### src/rtl/x_mod_53_seq.sv
// Sequential residue unit: reduces an XW-bit operand modulo MOD.
// One 6-bit Horner digit is consumed per clock, MSB digit first.
module x_mod_53_seq #(
  parameter int unsigned XW  = 200,
  parameter int unsigned MOD = 53
) (
  input  logic          clk,
  input  logic          rst_n,
  input  logic          in_valid,
  output logic          in_ready,
  input  logic [XW-1:0] X,
  output logic          out_valid,
  input  logic          out_ready,
  output logic [5:0]    R,
  output logic          busy
);

  localparam int unsigned NDIG = (XW + 5) / 6;
  localparam int unsigned EW   = 6 * NDIG;
  localparam int unsigned CW   = (NDIG > 1) ? $clog2(NDIG) : 1;
  localparam logic [11:0] K    = 12'(64 % MOD);

  typedef enum logic [1:0] {StIdle, StBusy, StDone} state_e;

  state_e          state_q, state_d;
  logic [5:0]      acc_q, acc_d;
  logic [CW-1:0]   cnt_q, cnt_d;
  logic [EW-1:0]   op_q, op_d;
  logic [5:0]      r_q, r_d;

  logic [EW-1:0]   ext;
  logic [11:0]     f;
  logic [6:0]      s0, s1, s2;
  logic [5:0]      acc_new;

  // Replace the upper bits by their weight mod MOD: hi*64 + lo == hi*K + lo.
  function automatic logic [11:0] fold(input logic [11:0] v);
    return v[11:6] * K + {6'd0, v[5:0]};
  endfunction

  always_comb begin
    ext          = '0;
    ext[XW-1:0]  = X;
  end

  // Five folds bring any step value below 95 (< 3*MOD); two subtracts finish it.
  always_comb begin
    f = {6'd0, acc_q} * K + {6'd0, op_q[EW-1 -: 6]};
    for (int i = 0; i < 5; i++) begin
      f = fold(f);
    end
    s0      = 7'(f);
    s1      = (s0 >= 7'(MOD)) ? s0 - 7'(MOD) : s0;
    s2      = (s1 >= 7'(MOD)) ? s1 - 7'(MOD) : s1;
    acc_new = 6'(s2);
  end

  always_comb begin
    state_d = state_q;
    acc_d   = acc_q;
    cnt_d   = cnt_q;
    op_d    = op_q;
    r_d     = r_q;
    case (state_q)
      StIdle: begin
        if (in_valid) begin
          op_d    = ext;
          acc_d   = '0;
          cnt_d   = CW'(NDIG - 1);
          state_d = StBusy;
        end
      end
      StBusy: begin
        acc_d = acc_new;
        op_d  = op_q << 6;
        cnt_d = cnt_q - CW'(1);
        if (cnt_q == '0) begin
          r_d     = acc_new;
          state_d = StDone;
        end
      end
      StDone: begin
        if (out_ready) state_d = StIdle;
      end
      default: state_d = StIdle;
    endcase
  end

  always_ff @(posedge clk or negedge rst_n) begin
    if (!rst_n) begin
      state_q <= StIdle;
      acc_q   <= '0;
      cnt_q   <= '0;
      op_q    <= '0;
      r_q     <= '0;
    end else begin
      state_q <= state_d;
      acc_q   <= acc_d;
      cnt_q   <= cnt_d;
      op_q    <= op_d;
      r_q     <= r_d;
    end
  end

  assign in_ready  = (state_q == StIdle);
  assign out_valid = (state_q == StDone);
  assign busy      = (state_q == StBusy) || (state_q == StDone);
  assign R         = r_q;

endmodule

### config.mk
export PLATFORM = asap7
export DESIGN_NAME = x_mod_53_seq
export DESIGN_NICKNAME = d
export VERILOG_FILES = /design/src/rtl/x_mod_53_seq.sv
export SDC_FILE = /design/constraint.sdc
export NUM_CORES = 1
export LEC_CHECK = 0
export BUFFER_PORTS_ARGS = -buffer_cell BUFx4_ASAP7_75t_R
export CAP_MARGIN = 0
export CORE_MARGIN = 1
export CORE_UTILIZATION = 45
export CORNER = TC
export DETAILED_ROUTE_END_ITERATION = 10
export HOLD_SLACK_MARGIN = 2.0
export PLACE_DENSITY = 0.75
export SYNTH_ARGS = -nofsm -noshare
export SYNTH_HDL_FRONTEND = slang
export SYNTH_SLANG_ARGS = --single-unit
### constraint.sdc
# times in ps, capacitances in fF
create_clock -name clk -period 1620 [get_ports clk]
set_clock_uncertainty 5 [all_clocks]
set_input_delay 0 -clock clk [delete_from_list [all_inputs] [get_ports clk]]
set_output_delay 0 -clock clk [all_outputs]
set_load 2 [all_outputs]
Yosys cells after proc, flatten, opt, wreduce, memory -nomap -nowiden --
Index checks and enable logic that the tools add are counted.
Operators by class: divide/modulo/power cells 0, order comparisons 2, multiplexer cells 12, bitwise operators 0, shifts and indexed selects 0, equality and inequality tests 5, reductions and logical operators 7, add/subtract/negate cells 9, $mul 6
Operators with widths (count):
- 204-bit case mux with 2 select lines | 1
- 204-bit 2-to-1 mux | 1
- 6-bit case mux with 2 select lines | 2
- 6-bit 2-to-1 mux | 3
- 7-bit by 6-bit >= comparator with 1-bit output (second input constant) | 2
- 10-bit by 6-bit adder with 11-bit output | 1
- 9-bit by 6-bit adder with 10-bit output | 1
- 6-bit by 4-bit multiplier with 10-bit output (second input constant) | 1
- 8-bit by 6-bit adder with 9-bit output | 1
- 5-bit by 4-bit multiplier with 9-bit output (second input constant) | 1
- 7-bit by 6-bit adder with 8-bit output | 1
- 4-bit by 4-bit multiplier with 8-bit output (second input constant) | 1
- 5-bit by 6-bit adder with 7-bit output | 1
- 6-bit by 6-bit adder with 7-bit output | 1
- 3-bit by 4-bit multiplier with 7-bit output (second input constant) | 1
- 7-bit 2-to-1 mux | 1
- 7-bit by 6-bit subtractor with 7-bit output (second input constant) | 1
- 6-bit zero test | 1
- 2-bit by 4-bit multiplier with 6-bit output (second input constant) | 1
- 2-bit 2-to-1 mux | 3
- 2-bit case mux with 3 select lines | 1
- 6-bit by 1-bit subtractor with 6-bit output (second input constant) | 1
- 6-bit subtractor (second input constant) | 1
- 1-bit by 4-bit multiplier with 5-bit output (second input constant) | 1
- 9 further kinds | 11
Word-level totals: bits in read-only memories 0, latch bits 0, word-level logic and storage cells 46, memory bits (writable) 0, output and inout bits 9, register bits after elaboration 224, memories 0

Longest topological paths before layout --
depth in word-level cells 17, mapped depth 37, depth with buffers taken out 36

Worst setup path before layout --
OpenSTA, ideal clock, no wires.
kind flip-flop to flip-flop, start point reg acc_q[2], end point reg acc_q[0], arrival 1267.8 ps, setup slack 324.9 ps, data required time 1592.7 ps, library setup time 22.3 ps, stages on the path, launching flop included 37, cell sequence DFFASRHQNx1 -> BUFx3 -> BUFx2 -> XOR2x2 -> XNOR2x2 -> FAx1 -> FAx1 -> INVx1 -> FAx1 -> MAJx2 -> AOI211x1 -> AO221x1 -> NAND2x1 -> BUFx2 -> XNOR2x2 -> XNOR2x2 -> FAx1 -> INVx1 -> FAx1 -> NAND2x1 -> INVx1 -> OR4x1 -> OAI21x1 -> OA21x2 -> AO21x1 -> AO31x2 -> INVx1 -> FAx1 -> AND3x1 -> AND3x1 -> OR3x1 -> OR3x1 -> NAND2x1 -> OA211x2 -> OR4x2 -> XOR2x2 -> AO32x1
On the way: cells in the longest elaborated chain, start to end 17
RTL lines:
- start, declared | RTL line 26 | logic [5:0] acc_q, acc_d;
- start signal, assigned | RTL line 92 | acc_q <= '0;
- start signal, assigned | RTL line 98 | acc_q <= acc_d;
- 6-bit by 4-bit multiplier with 10-bit output * | RTL line 48 | f = {6'd0, acc_q} * K + {6'd0, op_q[EW-1 -: 6]};
- 10-bit by 6-bit adder with 11-bit output * | RTL line 48
- 5-bit by 4-bit multiplier with 9-bit output | RTL line 38 | return v[11:6] * K + {6'd0, v[5:0]};
- 9-bit by 6-bit adder with 10-bit output * | RTL line 38
- 4-bit by 4-bit multiplier with 8-bit output | RTL line 38
- 8-bit by 6-bit adder with 9-bit output * | RTL line 38
- 3-bit by 4-bit multiplier with 7-bit output | RTL line 38
- 7-bit by 6-bit adder with 8-bit output * | RTL line 38
- 2-bit by 4-bit multiplier with 6-bit output | RTL line 38
- 6-bit by 6-bit adder with 7-bit output * | RTL line 38
- 1-bit by 4-bit multiplier with 5-bit output | RTL line 38
- 5-bit by 6-bit adder with 7-bit output * | RTL line 38
- 7-bit by 6-bit subtractor with 7-bit output / 7-bit by 6-bit >= comparator with 1-bit output (equally long branches) | RTL line 53 | s1 = (s0 >= 7'(MOD)) ? s0 - 7'(MOD) : s0;
- 7-bit 2-to-1 mux * | RTL line 53
- 6-bit subtractor / 7-bit by 6-bit >= comparator with 1-bit output (equally long branches) | RTL line 54 | s2 = (s1 >= 7'(MOD)) ? s1 - 7'(MOD) : s1;
- 6-bit 2-to-1 mux * | RTL line 54
- 6-bit case mux with 2 select lines * | RTL line 64 | case (state_q)
Every way passes the cells marked *; elsewhere a longest branch is shown, timed or not. A chain may end at the register's enable or synchronous reset.

Worst setup path in the final report --
Ends and elaborated chain as after synthesis.

==> summary.txt <==
Status: finished with violations
Violated checks: negative hold slack, max-slew violations
RSZ-0062 raised after global routing: no
Root buf cell: BUFx4
Via Count: 18.62k
Max-Cap Viols: 0
Register area share after synthesis: 0.4269
Worst setup SP type: flip-flop
Final setup vio count: 0
Detail Route Antenna Nets: 0
# rows: 77
GPL Wtd Cong: 0.5925
CTS max path bufs: 3
Max Freq: 694.9 MHz
Worst hold path stage count: 3
Synth unique cells: 44
CP max-delay cell: DFFASRHQNx1
Final Max Tran Viols: 67
Smallest hold slack: -50.30 ps
Synthesized flop and latch total: 224
Setup_tns: 0 ps
Clock Latency Late Sink: 106 ps
Antenna diodes: 0
CTS sink cnt: 224
Worst-Margin Slew: 364.1 ps
Syn Inst Count: 1307
Tmin final: 1439 ps
CP peak stage delay: 121 ps
Most used cell, CP: FAx1
Mapped cell area: 198.9 sq um
M2 WL: 1700 um
M4 Routed Length: 570 um
Full die area: 530.1 sq um
Drt pass-1 iters: 4
Share of synthesized flip-flops with an asynchronous set or reset: 1.000
CORE AREA: 435.6 sq um
Worst hold-check path type: primary input to flip-flop
Drt initial violations: 641
Req. time, crit path: 1696 ps
HPWL after detailed placement: 2939 um
Cts bufs inserted: 29
Worst R2R Path Depth: 31
Layout cell share with drive strength beyond 1: 0.5657
Die X: 23.02 um
CP endpoint kind: flip-flop
Htree depth: 1
Critical path fanouts, max: 17
Port Buf Inserts: 212
First-pass GRT wire length: 7426 um
GRT overflow: 0
Layout Nets: 2703
Area growth syn-to-layout: 48.63%
Classification of the worst setup path: flip-flop to flip-flop
Initial Utilization: 0.4567
Top sig layer: M7
Die Ht: 23.02 um
Synth Flop Type: DFFASRHQNx1
Syn Area/Cell: 0.1522 sq um
YS warnings: 1
Reg clk slew, reported paths: 18 ps
I/O pin cnt: 213
CTS tree: done
Worst relative slew slack: -0.1377
Residual DRC count: 0
DR WL/cell: 2.090 um
Global Route Usage Sum: 0.1042
Critical path arrival: 1515 ps
M3 WL post-DR: 3028 um
Largest net degree at the start of global routing: 214
Endpoints failing hold: 14
Final Cycle Share: 0.8883
Vias per cell: 7.003
Final wirelength: 5557 um
Vias in the first global route: 15.02k
Fillers: 1733
## repair_timing
item                      in CTS  in global routing
hold buffers                 369                445
hold endpoints to repair     327                141
setup buffers                  0                  0
## through the flow
stage | hold WS [ps] | area [sq um] | util | setup slack (ps) | std cells
after CTS | -60.59 | 261.9 | 0.6012 | 189.1 | 2211
final | -50.30 | 295.6 | 0.6787 | 181.0 | 2659
after global placement | 13.75 | 227.4 | 0.5221 | 219.9 | 1792
after detailed placement | 14.50 | 227.4 | 0.5221 | 187.7 | 1792
after global routing | -56.51 | 295.6 | 0.6787 | 126.5 | 2659
after floorplan | -26.16 | 208.7 | - | 324.9 | 1530
## Yosys cell counts (6+ instances only)
library cell  count  area (sq um)
DFFASRHQNx1     224         84.91
OA211x2         213         24.84
NAND2x1         209         18.28
AOI21x1         200         23.33
BUFx2           102         7.436
INVx1            51         2.231
AO21x1           34         2.974
XNOR2x2          29         4.651
AND2x2           26         2.274
AND3x1           25         2.187
OR3x1            17         1.487
OA21x2           16         1.633
FAx1             13         2.654
OAI21x1          12         1.400
AND4x1           11         1.123
NOR2x1           11        0.9623
XOR2x2           11         1.764
AO32x1           10         1.166
AO221x1           7         1.021
AOI211x1          7         1.225
OR2x2             7        0.6124
MAJx2             6        0.7873
OR4x1             6        0.6124
## per-layer routing
metal | up-vias | global-route usage
M1 | 6796 | -
M2 | 10130 | 0.2391
M3 | 1465 | 0.2163
M4 | 221 | 0.02253
M5 | 6 | 0.03192
M6 | 4 | 0
M7 | - | 0
## cells by family (layout without fill, tap and decap cells)
kind of cell | count (synthesis) | after routing | synth area share
buf+inv | 163 | 1138 | 0.05417
fa+ha+maj | 19 | 19 | 0.01730
simple gates | 331 | 331 | 0.1511
other cells | 1 | 224 | 0.0002199
compound gates | 526 | 526 | 0.3154
flops | 224 | 224 | 0.4269
xor+xnor | 43 | 43 | 0.03489
## flip-flops by register name, indices dropped and copies added (netlist names)
| name | flops |
|---|---|
| R | 6 |
| acc_q | 6 |
| cnt_q | 6 |
| op_q | 204 |
| state_q | 2 |
## layout by cell type (no fill, tap or decap), drive strengths merged, types with 6 or more instances in the layout
cell | synthesis | final
AO32 | 10 | 10
OR4 | 7 | 7
OAI21 | 12 | 12
AND2 | 27 | 27
TIEHI | 1 | 224
AOI211 | 7 | 7
OA211 | 213 | 213
AND3 | 25 | 25
INV | 53 | 58
DFFASRHQN | 224 | 224
MAJ | 6 | 6
NAND2 | 209 | 209
AND4 | 11 | 11
XNOR2 | 32 | 32
NOR2 | 12 | 12
FA | 13 | 13
BUF | 110 | 1080
XOR2 | 11 | 11
AO21 | 34 | 34
AO221 | 7 | 7
OR3 | 21 | 21
AOI21 | 200 | 200
OR2 | 7 | 7
OA21 | 16 | 16
## critical path, delay by kind of cell, from the launching register on
kind | cells | cell delay [ps]
compound gates | 8 | 288
xor+xnor | 3 | 151
fa+ha+maj | 5 | 323
buf+inv | 4 | 78
flops | 1 | 121
simple gates | 11 | 442
## final timing paths
kind / from / endpoint / slack (ps)
max: acc_q[2] / acc_q[0] / 181
min reg2reg: op_q[193] / op_q[193] / 51
max reg2reg: acc_q[2] / acc_q[0] / 181
max in group asynchronous: rst_n / op_q[36] / 1486
min: in_valid / op_q[2] / -50
min in group asynchronous: rst_n / op_q[108] / 12
## cell type report
type	count	area, sq um	share of cell area
tie cells	224	9.798	0.03314
clock buffers	45	7.100	0.02402
inverters	53	2.347	0.007940
flip-flops and latches	224	84.91	0.2872
clock inverters	5	0.3791	0.001282
multi-input cells	919	103.2	0.3490
repair buffers	1035	83.43	0.2822
well taps	154	4.491	0.01519
Power is left out: the tool's default activity adds up to more than one toggle a clock period on the data nets, which glitch-free logic cannot reach.
